[config.mk]
export PLATFORM = asap7
export DESIGN_NAME = sram_wr_scheduler
export DESIGN_NICKNAME = d
export VERILOG_FILES = /design/src/rtl/sram_wr_scheduler_pkg.sv /design/src/rtl/sram_wr_scheduler_rr_pick.sv /design/src/rtl/sram_wr_scheduler.sv
export SDC_FILE = /design/constraint.sdc
export NUM_CORES = 1
export LEC_CHECK = 0
export BUFFER_PORTS_ARGS = -buffer_cell BUFx4_ASAP7_75t_R
export CAP_MARGIN = 10
export CORE_AREA = 1.2 1.2 45.1 45.3
export CORNER = BC
export CTS_CLUSTER_SIZE = 30
export DETAILED_ROUTE_END_ITERATION = 8
export DIE_AREA = 0 0 46.3 46.5
export GPL_TIMING_DRIVEN = 0
export PLACE_DENSITY = 0.42
export SLEW_MARGIN = 5
export SYNTH_ARGS = -nofsm -noshare
export SYNTH_HDL_FRONTEND = slang
export SYNTH_SLANG_ARGS = --single-unit
export TNS_END_PERCENT = 50
[constraint.sdc]
# times in ps, capacitances in fF
create_clock -name i_clk -period 1110 [get_ports i_clk]
set_input_delay 111 -clock i_clk [delete_from_list [all_inputs] [get_ports i_clk]]
set_output_delay 111 -clock i_clk [all_outputs]
set_load 5 [all_outputs]
[src/rtl/sram_wr_scheduler_pkg.sv]
// ---------------------------------------------------------------------------
// sram_wr_scheduler_pkg
// Shared definitions for the SRAM write scheduler:
//   - arbitration mode encodings (strict priority / weighted round robin)
//   - default sizing parameters for the scheduler and its picker
// No ports; imported by every file of the scheduler.
// ---------------------------------------------------------------------------
package sram_wr_scheduler_pkg;

   // Value of i_sp0_wrr1 selecting each arbitration mode
   localparam logic MODE_SP  = 1'b0;
   localparam logic MODE_WRR = 1'b1;

   // Default sizing
   localparam int DEF_NUM_PORTS = 4;
   localparam int DEF_DATA_W    = 256;
   localparam int DEF_ADDR_W    = 12;
   localparam int DEF_WEIGHT_W  = 4;

endpackage

[src/rtl/sram_wr_scheduler_rr_pick.sv]
// ---------------------------------------------------------------------------
// sram_wr_scheduler_rr_pick
// Round-robin first-one finder: scans i_req upward starting at i_start,
// wrapping around, and reports the first set bit.
// Ports:
//   i_req    [NUM_PORTS]        request vector
//   i_start  [$clog2(NUM_PORTS)] index where the scan begins
//   o_grant  [NUM_PORTS]        one-hot grant (0 when no request)
//   o_idx    [$clog2(NUM_PORTS)] encoded index of the granted bit
//   o_any                       at least one request is set
// Strict priority is obtained by driving i_start with 0.
// ---------------------------------------------------------------------------
module sram_wr_scheduler_rr_pick
   import sram_wr_scheduler_pkg::*;
#(
   parameter int NUM_PORTS = DEF_NUM_PORTS
)(
   input  logic [NUM_PORTS-1:0]         i_req,
   input  logic [$clog2(NUM_PORTS)-1:0] i_start,
   output logic [NUM_PORTS-1:0]         o_grant,
   output logic [$clog2(NUM_PORTS)-1:0] o_idx,
   output logic                         o_any
);

   localparam int IDX_W = $clog2(NUM_PORTS);

   logic [IDX_W-1:0] w_cand;

   // Walk the ports in scan order; NUM_PORTS is a power of two, so the
   // candidate index wraps naturally by overflowing its width.
   always_comb begin
      o_grant = '0;
      o_idx   = '0;
      o_any   = 1'b0;
      w_cand  = '0;
      for (int k = 0; k < NUM_PORTS; k++) begin
         w_cand = i_start + IDX_W'(k);
         if (!o_any && i_req[w_cand]) begin
            o_any           = 1'b1;
            o_idx           = w_cand;
            o_grant[w_cand] = 1'b1;
         end
      end
   end

endmodule

[src/rtl/sram_wr_scheduler.sv]
// ---------------------------------------------------------------------------
// sram_wr_scheduler
// Shares one SRAM write port among NUM_PORTS valid/ready requesters using
// either strict priority or weighted round robin, and drives one registered
// write command per cycle toward the SRAM controller.
// Ports:
//   i_clk         clock, rising edge
//   i_rst         synchronous active-low reset (0 = reset)
//   i_sp0_wrr1    arbitration mode, 0 = strict priority, 1 = WRR
//   i_wrr_weight  per-port WRR weight, port i at [i*WEIGHT_W +: WEIGHT_W]
//   i_req_valid   per-port write pending
//   o_req_ready   per-port write accepted this cycle (one-hot or 0)
//   i_req_addr    per-port write address
//   i_req_data    per-port write data
//   o_sram_valid  write command valid
//   i_sram_ready  SRAM controller accepts the command
//   o_sram_addr   command address
//   o_sram_data   command data
//   o_sram_src    index of the port that issued the command
// ---------------------------------------------------------------------------
module sram_wr_scheduler
   import sram_wr_scheduler_pkg::*;
#(
   parameter int NUM_PORTS = DEF_NUM_PORTS,
   parameter int DATA_W    = DEF_DATA_W,
   parameter int ADDR_W    = DEF_ADDR_W,
   parameter int WEIGHT_W  = DEF_WEIGHT_W
)(
   input  logic                          i_clk,
   input  logic                          i_rst,
   input  logic                          i_sp0_wrr1,
   input  logic [NUM_PORTS*WEIGHT_W-1:0] i_wrr_weight,
   input  logic [NUM_PORTS-1:0]          i_req_valid,
   output logic [NUM_PORTS-1:0]          o_req_ready,
   input  logic [NUM_PORTS*ADDR_W-1:0]   i_req_addr,
   input  logic [NUM_PORTS*DATA_W-1:0]   i_req_data,
   output logic                          o_sram_valid,
   input  logic                          i_sram_ready,
   output logic [ADDR_W-1:0]             o_sram_addr,
   output logic [DATA_W-1:0]             o_sram_data,
   output logic [$clog2(NUM_PORTS)-1:0]  o_sram_src
);

   localparam int IDX_W = $clog2(NUM_PORTS);

   logic [WEIGHT_W-1:0] r_credit [NUM_PORTS];
   logic [IDX_W-1:0]    r_ptr;
   logic                r_modePrev;
   logic                r_sramValid;
   logic [ADDR_W-1:0]   r_sramAddr;
   logic [DATA_W-1:0]   r_sramData;
   logic [IDX_W-1:0]    r_sramSrc;

   logic                w_isWrr;
   logic                w_modeRise;
   logic                w_accept;
   logic                w_reload;
   logic                w_any;
   logic                w_xfer;
   logic                w_lastCredit;
   logic [WEIGHT_W-1:0] w_wtEff    [NUM_PORTS];
   logic [WEIGHT_W-1:0] w_credEff  [NUM_PORTS];
   logic [WEIGHT_W-1:0] w_credUse  [NUM_PORTS];
   logic [WEIGHT_W-1:0] w_credNext [NUM_PORTS];
   logic [NUM_PORTS-1:0] w_eligPre;
   logic [NUM_PORTS-1:0] w_elig;
   logic [NUM_PORTS-1:0] w_pickReq;
   logic [NUM_PORTS-1:0] w_grant;
   logic [IDX_W-1:0]    w_pickStart;
   logic [IDX_W-1:0]    w_gIdx;

   assign w_isWrr    = (i_sp0_wrr1 == MODE_WRR);
   assign w_modeRise = w_isWrr && (r_modePrev == MODE_SP);
   assign w_accept   = ~r_sramValid | i_sram_ready;

   // A switch into WRR mode behaves as if all credits were already cleared,
   // so the very first WRR grant after the switch reloads from the weights.
   always_comb begin
      for (int i = 0; i < NUM_PORTS; i++) begin
         w_wtEff[i]   = i_wrr_weight[i*WEIGHT_W +: WEIGHT_W];
         if (w_wtEff[i] == '0) begin
            w_wtEff[i] = WEIGHT_W'(1);
         end
         w_credEff[i] = w_modeRise ? '0 : r_credit[i];
         w_eligPre[i] = i_req_valid[i] && (w_credEff[i] != '0);
      end
   end

   // When every requester has spent its credit, all credits are refilled in
   // the same cycle and the grant is made from the refilled values.
   assign w_reload = (w_eligPre == '0) && (i_req_valid != '0);

   always_comb begin
      for (int i = 0; i < NUM_PORTS; i++) begin
         w_credUse[i] = w_reload ? w_wtEff[i] : w_credEff[i];
         w_elig[i]    = i_req_valid[i] && (w_credUse[i] != '0);
      end
   end

   // Strict priority reuses the round-robin picker with a fixed start of 0
   assign w_pickReq   = w_isWrr ? w_elig : i_req_valid;
   assign w_pickStart = w_isWrr ? r_ptr  : '0;

   sram_wr_scheduler_rr_pick #(
      .NUM_PORTS (NUM_PORTS)
   ) u_pick (
      .i_req   (w_pickReq),
      .i_start (w_pickStart),
      .o_grant (w_grant),
      .o_idx   (w_gIdx),
      .o_any   (w_any)
   );

   assign w_xfer      = i_rst && w_accept && w_any;
   assign o_req_ready = w_xfer ? w_grant : '0;

   // Spend one credit of the granted port; a port keeps the pointer while it
   // still has credit so it can finish its burst.
   always_comb begin
      for (int i = 0; i < NUM_PORTS; i++) begin
         w_credNext[i] = w_credUse[i];
         if (i == int'(w_gIdx)) begin
            w_credNext[i] = w_credUse[i] - WEIGHT_W'(1);
         end
      end
   end

   assign w_lastCredit = (w_credUse[w_gIdx] == WEIGHT_W'(1));

   // Output command register, WRR credits and scan pointer. Credits only move
   // on a WRR transfer, except for the clear that accompanies a mode switch.
   always_ff @(posedge i_clk) begin
      if (!i_rst) begin
         r_sramValid <= 1'b0;
         r_sramAddr  <= '0;
         r_sramData  <= '0;
         r_sramSrc   <= '0;
         r_ptr       <= '0;
         r_modePrev  <= MODE_SP;
         for (int i = 0; i < NUM_PORTS; i++) begin
            r_credit[i] <= '0;
         end
      end else begin
         r_modePrev <= i_sp0_wrr1;
         if (w_xfer) begin
            r_sramValid <= 1'b1;
            r_sramAddr  <= i_req_addr[int'(w_gIdx)*ADDR_W +: ADDR_W];
            r_sramData  <= i_req_data[int'(w_gIdx)*DATA_W +: DATA_W];
            r_sramSrc   <= w_gIdx;
         end else if (i_sram_ready) begin
            r_sramValid <= 1'b0;
         end
         if (w_xfer && w_isWrr) begin
            for (int i = 0; i < NUM_PORTS; i++) begin
               r_credit[i] <= w_credNext[i];
            end
            r_ptr <= w_lastCredit ? (w_gIdx + IDX_W'(1)) : w_gIdx;
         end else if (w_modeRise) begin
            for (int i = 0; i < NUM_PORTS; i++) begin
               r_credit[i] <= '0;
            end
         end
      end
   end

   assign o_sram_valid = r_sramValid;
   assign o_sram_addr  = r_sramAddr;
   assign o_sram_data  = r_sramData;
   assign o_sram_src   = r_sramSrc;

endmodule

==> results of run 1 <==
power groups by stage:
stage               clock network (mW)  logic, mW  registers, mW
floorplan                            0       1.33          0.671
global placement                     0       2.06          0.674
detailed placement                   0       2.06          0.674
CTS                              0.461       2.06          0.660
global route                     0.471       2.12          0.664
finish                           0.452       2.04          0.660
worst max-delay path, stage by stage, from the launching register on:
cell	delay, ps
DFFHQNx1	48
AND4x1	31
OR3x1	16
AND5x2	33
BUFx2	26
OAI21x1	15
AO22x1	25
AO32x1	30
OR2x2	21
OAI21x1	32
BUFx2	41
BUFx2	39
BUFx2	34
AND2x2	18
BUFx4	21
sequential cells by signal, summed over array words and instances (netlist names):
| name | cells |
|---|---|
| o_sram_addr | 12 |
| o_sram_data | 256 |
| r_modePrev | 1 |
| o_sram_valid | 1 |
| r_credit | 16 |
| r_ptr | 2 |
| o_sram_src | 2 |
cell type report:
cell class                 instances  area [um^2]  share of cell area
multi-input combinational       1435          160               0.365
tap                              406         11.8              0.0270
inverter                         299         13.1              0.0299
buffer                           246         18.2              0.0416
sequential                       290         84.6               0.193
clock buffer                      27         9.93              0.0227
clock inverter                     9        0.802             0.00183
timing repair buffer            1369          140               0.319
cells in the mapped netlist (4+ instances only):
library cell,count,area [um^2]
AO22x1,48,6.30
AOI21x1,4,0.467
DFFHQNx1,290,84.6
OA33x2,69,10.1
AND4x1,6,0.612
AND2x2,489,42.8
OR2x2,10,0.875
OA21x2,21,2.14
AO222x2,199,34.8
OR4x1,6,0.612
NAND2x1,21,1.84
BUFx2,242,17.6
OR3x1,26,2.27
NOR2x1,9,0.787
AND3x1,15,1.31
AND5x1,4,0.467
AO32x1,157,18.3
INVx1,299,13.1
AO221x1,4,0.583
OAI21x1,19,2.22
AO21x1,222,19.4
OAI22x1,5,0.729
XOR2x2,4,0.642
XNOR2x2,6,0.962
OA211x2,80,9.33
cells by family after synthesis:
| family | synth area share |
|---|---|
| flops | 0.307 |
| simple gates | 0.189 |
| buf+inv | 0.114 |
| compound gates | 0.384 |
| xor+xnor | 0.00582 |
metrics by stage:
stage          power [mW]  instance area [um^2]   util  instances  setup WS (ps)
5_1_grt              3.26                   438  0.228       4081            459
6_report             3.16                   438  0.228       4081            491
2_1_floorplan        2.00                   276      -       2270            595
4_1_cts              3.18                   438  0.228       4081            461
3_3_place_gp         2.73                   427  0.223       4045            477
3_5_place_dp         2.73                   427  0.223       4045            477
per-layer routing:
metal | vias up | global-route usage
M1 | 11248 | -
M2 | 18129 | 0.238
M3 | 3113 | 0.214
M4 | 945 | 0.0822
M5 | 6 | 0.0766
M6 | 2 | 0.0000568
M7 | - | 0
final timing paths:
path	from	endpoint	slack, ps	cells past startpoint
worst max-delay path	r_credit[0][2]$_SDFFE_PP0P_	o_req_ready[2]	491	14
worst min-delay path	r_credit[2][1]$_SDFFCE_PN0P_	r_credit[2][1]$_SDFFCE_PN0P_	39	1
worst max register to register	r_credit[0][2]$_SDFFE_PP0P_	o_sram_addr[5]$_SDFFE_PN0P_	643	14
worst min register to register	r_credit[2][1]$_SDFFCE_PN0P_	r_credit[2][1]$_SDFFCE_PN0P_	39	1
cells in the final DEF, fill, tap and decap left out, types with 2 or more instances in the layout:
master,n
OAI21x1,19
OA33x2,69
XOR2x2,4
AND5x1,4
AO222x2,199
OR3x1,26
INVx5,5
AOI221x1,3
BUFx16f,3
AND2x2,489
BUFx4,1369
OAI22x1,5
INVx3,4
XNOR2x2,6
DFFHQNx1,290
AO21x1,222
BUFx24,19
OR2x2,10
BUFx4f,4
AND4x1,6
AO32x1,157
OA31x2,2
AO221x1,4
OA211x2,80
BUFx2,243
NOR2x1,9
OR4x1,6
AOI21x1,4
AND3x1,15
OA21x2,21
AO22x1,48
NAND2x1,21
INVx1,299
BUFx6f,3
==> run_results.csv, run 1 <==
group,metric,value,unit
timing,min_period,619,ps
clock_network,htreeDepth,1,
power,p_sw_frac,0.413,
clock_network,clkTransAtPathRegs,14,ps
cells_and_area,diodes,0,
clock_network,clk_path_buf_depth,3,
global_route,grt_pass1_vias,28605,
critical_path,worstSetupStartpointType,"register",
power,power_density,7210,nW/um^2
synth,ys_ff_latch,290,
critical_path,arrival,508,ps
routing,wirelength,23300,um
critical_path,required,999,ps
synth,ys_warn_count,1,
run,maxCapViolCount,0,
cells_and_area,fillCellCount,8617,
cells_and_area,drive_above_1_share,0.690,
clock_network,cts_root_buffer,"BUFx16f",
status,status,"finished, final reports clean",
cells_and_area,syn_to_final_growth,58.9,%
placement,io_buffers,1369,
synth,synthesis.instances,2270,
power,p_leak,291,nW
timing,final-setup-viol-count,0,
timing,clock_skew,8.68,ps
floorplan,ios,1371,
synth,ys_seq_area_frac,0.307,
global_route,grt_pass1_wl,28600,um
timing,fin_setup_tns,0,ps
routing,m3_wirelength,9370,um
routing,ant_nets,0,
routing,vias_per_cell,8.19,
power,switchingPower,1.30,mW
critical_path,path_max_fanout,10,
power,combPwrFrac,0.648,
hold_path,hold_path.class,"reg2reg",
global_route,grt_usage,0.123,
clock_network,cts.repair.resized,0,
clock_network,cts_tree,"built",
timing,hold_viol,0,
power,irDropWorstVdd,1.89,mV
critical_path,end_kind,"primary output",
timing,whs,38.6,ps
timing,min_period_over_period,0.558,
timing,slew_headroom,0.648,
floorplan,chipHeight,46.5,um
synth,ys_types,35,
power,power_frac_clock,0.143,
clock_network,ctsHoldBuffers,0,
clock_network,numCtsBuffers,21,
synth,synth_flop_cell,"DFFHQNx1",
global_route,grt_max_degree,21,
routing,wl_per_cell,5.70,um
placement,dp_hpwl,20100,um
floorplan,coreArea,1920,um^2
synth,async_flop_share,0,
floorplan,rows,162,
synth,syn_area,276,um^2
cells_and_area,layout.nets,4758,
routing,vias,33443,
synth,synth_fp_nets,3366,
floorplan,fp.dieArea,2150,um^2
routing,m4_length,3370,um
placement,gp_congestion,0.657,
routing,route.detailed.drc,0,
clock_network,cts_setup_buffers,0,
clock_network,clock_sinks,290,
power,pwr-share-seq,0.209,
floorplan,start_util,0.144,
routing,wl_m2,7960,um
routing,drtIter0Drc,797,
timing,rsz0062_at_grt,"no",
routing,first_pass_iters,4,
timing,tightest_slew,113,ps
timing,final_max_slew_viol_count,0,
global_route,grt.overflow.total,0,
critical_path,path_class,"reg2out",
power,p_int,1.85,mW
floorplan,die_x,46.3,um
clock_network,clk_latency,68,ps
synth,avgSynthCellArea,0.121,um^2
timing,fmax,1.62,GHz
Power figures use the tool's default switching activity.
==> run 2, diff against run 1 <==
clock period = 590 ps   (was 1110 ps; I/O delays follow)
==> run_results.csv, run 2 (synthesis results as in run 1) <==
group,metric,value,unit
status,status,"finished, final reports clean",
run,maxCapViolCount,0,
timing,fmax,1.79,GHz
power,p_leak,298,nW
clock_network,clk_path_buf_depth,3,
routing,ant_nets,0,
clock_network,cts_setup_buffers,0,
clock_network,clk_latency,68,ps
cells_and_area,mostFrequentLayoutCell,"BUFx4",
critical_path,crit_path_start,"r_credit[0][2]$_SDFFE_PP0P_",
cells_and_area,layout.nets,4917,
critical_path,rr_startpoint,"r_credit[0][2]$_SDFFE_PP0P_",
routing,wl_m2,7990,um
clock_network,cts_root_buffer,"BUFx16f",
timing,hold_viol,0,
placement,io_buffers,1369,
global_route,grt_pass1_vias,29474,
timing,tightest_slew,113,ps
clock_network,clock_sinks,290,
cells_and_area,diodes,0,
critical_path,reg2regPathDepth,15,
routing,m3_wirelength,9500,um
critical_path,arrival,498,ps
critical_path,path_max_fanout,10,
critical_path,path_class,"reg2out",
timing,clock_skew,8.77,ps
critical_path,worstSetupStartpointType,"register",
clock_network,cts_tree,"built",
critical_path,required,531,ps
clock_network,numCtsBuffers,21,
timing,min_period_over_period,0.945,
placement,dp_hpwl,20100,um
timing,min_period,557,ps
floorplan,start_util,0.144,
routing,wirelength,23400,um
floorplan,coreArea,1920,um^2
floorplan,rows,162,
timing,whs,16.2,ps
routing,drtIter0Drc,777,
routing,m4_length,3350,um
clock_network,htreeDepth,1,
critical_path,r2r-end,"o_sram_data[179]$_SDFFE_PN0P_",
placement,gp_congestion,0.657,
cells_and_area,fin_util,0.234,
routing,wl_per_cell,5.51,um
cells_and_area,fillCellCount,8747,
timing,setup_ws,32.6,ps
floorplan,chipHeight,46.5,um
cells_and_area,drive_above_1_share,0.703,
timing,final-setup-viol-count,0,
clock_network,clkTransAtPathRegs,14,ps
global_route,grt_pass1_wl,28800,um
hold_path,hold_path.class,"in2reg",
routing,first_pass_iters,4,
hold_path,hold_end,"o_sram_data[39]$_SDFFE_PN0P_",
critical_path,end_kind,"primary output",
timing,final_max_slew_viol_count,0,
routing,vias,34341,
cells_and_area,largest_reg_flops,256,
floorplan,ios,1371,
hold_path,min-delay-start,"i_req_data[295]",
cells_and_area,syn_to_final_growth,63.1,%
placement,pre_cts_ws,61.2,ps
global_route,grt.overflow.total,0,
floorplan,die_x,46.3,um
floorplan,fp.dieArea,2150,um^2
global_route,grt_max_degree,21,
timing,fin_setup_tns,0,ps
power,irDropWorstVdd,3.56,mV
routing,route.detailed.drc,0,
timing,slew_headroom,0.648,
cells_and_area,final_cell_mix,"BUFx4 (1,369), AND2x2 (489), BUFx2 (401)",
hold_path,whs_path_depth,2,
routing,vias_per_cell,8.10,
critical_path,r2r_slack,108,ps
global_route,grt_usage,0.123,
timing,rsz0062_at_grt,"no",
power,power_density,13400,nW/um^2
==> run 2: changes by cell type in the layout (fill, tap and decap cells not counted) <==
cell,delta
BUFx2,+158
BUFx3,+1
==> run 2: what timing repair did <==
action,in CTS,in global routing
hold endpoints to repair,77,0
hold buffers,159,0
endpoints found under the setup margin,1,0
gates resized for setup,1,0
==> run 2: final cells by class <==
| type | count | area (um^2) | share of cell area |
|---|---|---|---|
| buffer | 246 | 18.2 | 0.0405 |
| inverter | 299 | 13.1 | 0.0291 |
| clock buffer | 27 | 9.93 | 0.0221 |
| multi-input combinational | 1435 | 160 | 0.355 |
| timing repair buffer | 1528 | 151 | 0.337 |
| tap | 406 | 11.8 | 0.0263 |
| sequential | 290 | 84.6 | 0.188 |
| clock inverter | 9 | 0.802 | 0.00178 |
==> run 2: how the worst max path moves through the flow <==
stage,endpoint,slack [ps],cells after the start
after CTS,o_req_ready[2],3,14
final,o_req_ready[2],33,14
after global routing,o_req_ready[2],1,14
after detailed placement,o_req_ready[2],61,15
after global placement,o_req_ready[2],61,15
after floorplan,o_req_ready[2],179,13
==> run 2: where the power goes <==
group          switching (mW)  internal (mW)  total (mW)
clock                   0.340          0.512       0.852
combinational            2.07           1.87        3.94
sequential             0.0710           1.17        1.24
total                    2.48           3.55        6.03
==> run 2: through the flow <==
| stage | instances | total power, mW | cell area (um^2) |
|---|---|---|---|
| floorplan | 2270 | 3.76 | 276 |
| global placement | 4045 | 5.14 | 427 |
| detailed placement | 4045 | 5.13 | 427 |
| CTS | 4240 | 6.07 | 449 |
| global route | 4240 | 6.21 | 449 |
| finish | 4240 | 6.03 | 449 |
==> run 2: routing by layer <==
layer | GRT usage | vias up
M7 | 0 | -
M6 | 0 | 0
M5 | 0.0747 | 4
M4 | 0.0810 | 949
M3 | 0.217 | 3116
M2 | 0.240 | 18706
M1 | - | 11566
==> run 2: critical path, cell delays in order (launching register included) <==
cell and delay (ps):
DFFHQNx1 48, AND4x1 31, OR3x1 16, AND5x2 33
BUFx2 26, OAI21x1 15, AO22x1 25, AO32x1 30
OR2x2 21, OAI21x1 32, BUFx3 34, BUFx2 36
BUFx2 34, AND2x2 18, BUFx4 21
==> run 3, diff against run 2 <==
REMOVE_ABC_BUFFERS = 1   (was unset)
SKIP_CTS_REPAIR_TIMING = 1   (was unset)
==> run_results.csv, run 3 (synthesis results as in run 1) <==
group,metric,value,unit
hold_path,hold_path.class,"in2reg",
floorplan,die_x,46.3,um
critical_path,path_max_fanout,72,
critical_path,path_class,"reg2reg",
clock_network,clk_path_buf_depth,3,
cells_and_area,syn_to_final_growth,58.5,%
clock_network,cts_tree,"built",
critical_path,crit_buf_inv,2,
critical_path,worstSetupPathDepth,13,
timing,min_period,577,ps
critical_path,cp_slowest_stage_delay,69,ps
critical_path,worstSetupStartpointType,"register",
routing,vias_per_cell,8.03,
critical_path,arrival,644,ps
clock_network,cts_root_buffer,"BUFx16f",
cells_and_area,final_cell_mix,"BUFx4 (1,370), AND2x2 (487), INVx1 (299)",
placement,gp_congestion,0.613,
critical_path,reg2regPathDepth,13,
timing,final_max_slew_viol_count,1,
timing,slew_headroom,-0.00742,
placement,placed_cells,3859,
critical_path,rr_startpoint,"r_modePrev$_SDFF_PN0_",
clock_network,clkTransAtPathRegs,17,ps
timing,hold_viol,0,
clock_network,htreeDepth,1,
cells_and_area,largest_reg_flops,256,
critical_path,required,657,ps
global_route,grt_usage,0.104,
routing,drtIter0Drc,897,
critical_path,crit_chain,"AND2x4, OR3x1, AND5x2, OA211x2, AO22x1, AO32x1, AND3x1, OA21x2, OR3x4, BUFx16f, BUFx10, AO32x1, AO222x2",
timing,clock_skew,6.87,ps
critical_path,end_kind,"register",
critical_path,crit_path_start,"r_modePrev$_SDFF_PN0_",
power,p_leak,297,nW
routing,first_pass_iters,5,
floorplan,fp.dieArea,2150,um^2
routing,route.detailed.drc,0,
routing,vias,31372,
timing,final-setup-viol-count,0,
routing,wl_per_cell,5.08,um
floorplan,rows,162,
status,status,"finished, violations left",
power,p_total,5.91,mW
timing,rsz0062_at_grt,"no",
timing,min_period_over_period,0.979,
cells_and_area,layout.nets,4585,
timing,tightest_slew,322,ps
power,irDropWorstVdd,3.98,mV
global_route,grt_pass1_wl,25000,um
timing,fmax,1.73,GHz
global_route,grt_max_degree,126,
clock_network,clock_sinks,290,
clock_network,clk_latency,67,ps
critical_path,critPathSlowestCell,"BUFx10",
clock_network,numCtsBuffers,21,
power,power_density,13500,nW/um^2
status,violations,"slew limit",
routing,ant_nets,0,
critical_path,r2r-end,"o_sram_data[219]$_SDFFE_PN0P_",
global_route,grt_pass1_vias,28085,
placement,dp_hpwl,16400,um
floorplan,ios,1371,
global_route,grt.overflow.total,0,
critical_path,critPathTopFamily,"compound AO/OA/AOI/OAI gates",
floorplan,coreArea,1920,um^2
timing,fin_setup_tns,0,ps
critical_path,cpMostUsedCell,"AO32x1",
routing,wirelength,19800,um
floorplan,chipHeight,46.5,um
cells_and_area,mostFrequentLayoutCell,"BUFx4",
cells_and_area,diodes,0,
cells_and_area,fin_cells,3907,
placement,io_buffers,1370,
cells_and_area,drive_above_1_share,0.675,
critical_path,critPathCapture,"o_sram_data[219]$_SDFFE_PN0P_",
floorplan,start_util,0.144,
run,maxCapViolCount,0,
critical_path,r2r_slack,13,ps
[run 3: power breakdown]
group | internal [mW] | switching (mW) | leakage, nW
Combinational | 1.95 | 1.90 | 240
Sequential | 1.17 | 0.0722 | 46.8
Clock | 0.489 | 0.332 | 10.2
[run 3: final cells by class]
cell class	instances	area, um^2
clock buffers	30	9.67
clock inverters	5	0.700
fillers	8433	1480
inverters	299	13.1
multi-input cells	1438	160
flip-flops and latches	290	84.6
well taps	406	11.8
repair buffers	1439	156
[run 3: per-layer routing]
layer / global-route usage / wire [um] / part of all wire
M2: 0.209 / 6980 / 0.35
M3: 0.158 / 7130 / 0.36
M4: 0.0824 / 3250 / 0.16
M5: 0.0732 / 2470 / 0.12
M6: 0 / 0 / 0
M7: 0 / 0 / 0
[run 3: worst min path at each step]
stage	slack, ps	startpoint	to	depth (start not counted)
floorplan	36	r_credit[2][1]$_SDFFCE_PN0P_	r_credit[2][1]$_SDFFCE_PN0P_	1
global placement	38	r_credit[2][2]$_SDFFCE_PN0P_	r_credit[2][2]$_SDFFCE_PN0P_	1
detailed placement	38	r_credit[2][2]$_SDFFCE_PN0P_	r_credit[2][2]$_SDFFCE_PN0P_	1
CTS	-14	i_req_data[275]	o_sram_data[19]$_SDFFE_PN0P_	2
global route	2	i_req_data[319]	o_sram_data[63]$_SDFFE_PN0P_	2
finish	8	i_req_data[495]	o_sram_data[239]$_SDFFE_PN0P_	2
[run 3: metrics by stage]
step	hold WS, ps	cell area [um^2]	worst slack (ps)	utilization
3_5_place_dp	37.7	424	-56.3	0.221
2_1_floorplan	36.1	257	-926	-
5_1_grt	2.41	437	2.32	0.228
3_3_place_gp	37.8	409	-1749	0.213
4_1_cts	-13.9	434	-106	0.227
6_report	8.47	437	12.5	0.228
[run 3: worst reg2reg max path, stage by stage (launching register included)]
cell and delay (ps):
DFFHQNx2 60, AND2x4 34, OR3x1 31, AND5x2 38, OA211x2 28, AO22x1 22
AO32x1 29, AND3x1 16, OA21x2 16, OR3x4 40, BUFx16f 22, BUFx10 170
AO32x1 43, AO222x2 32
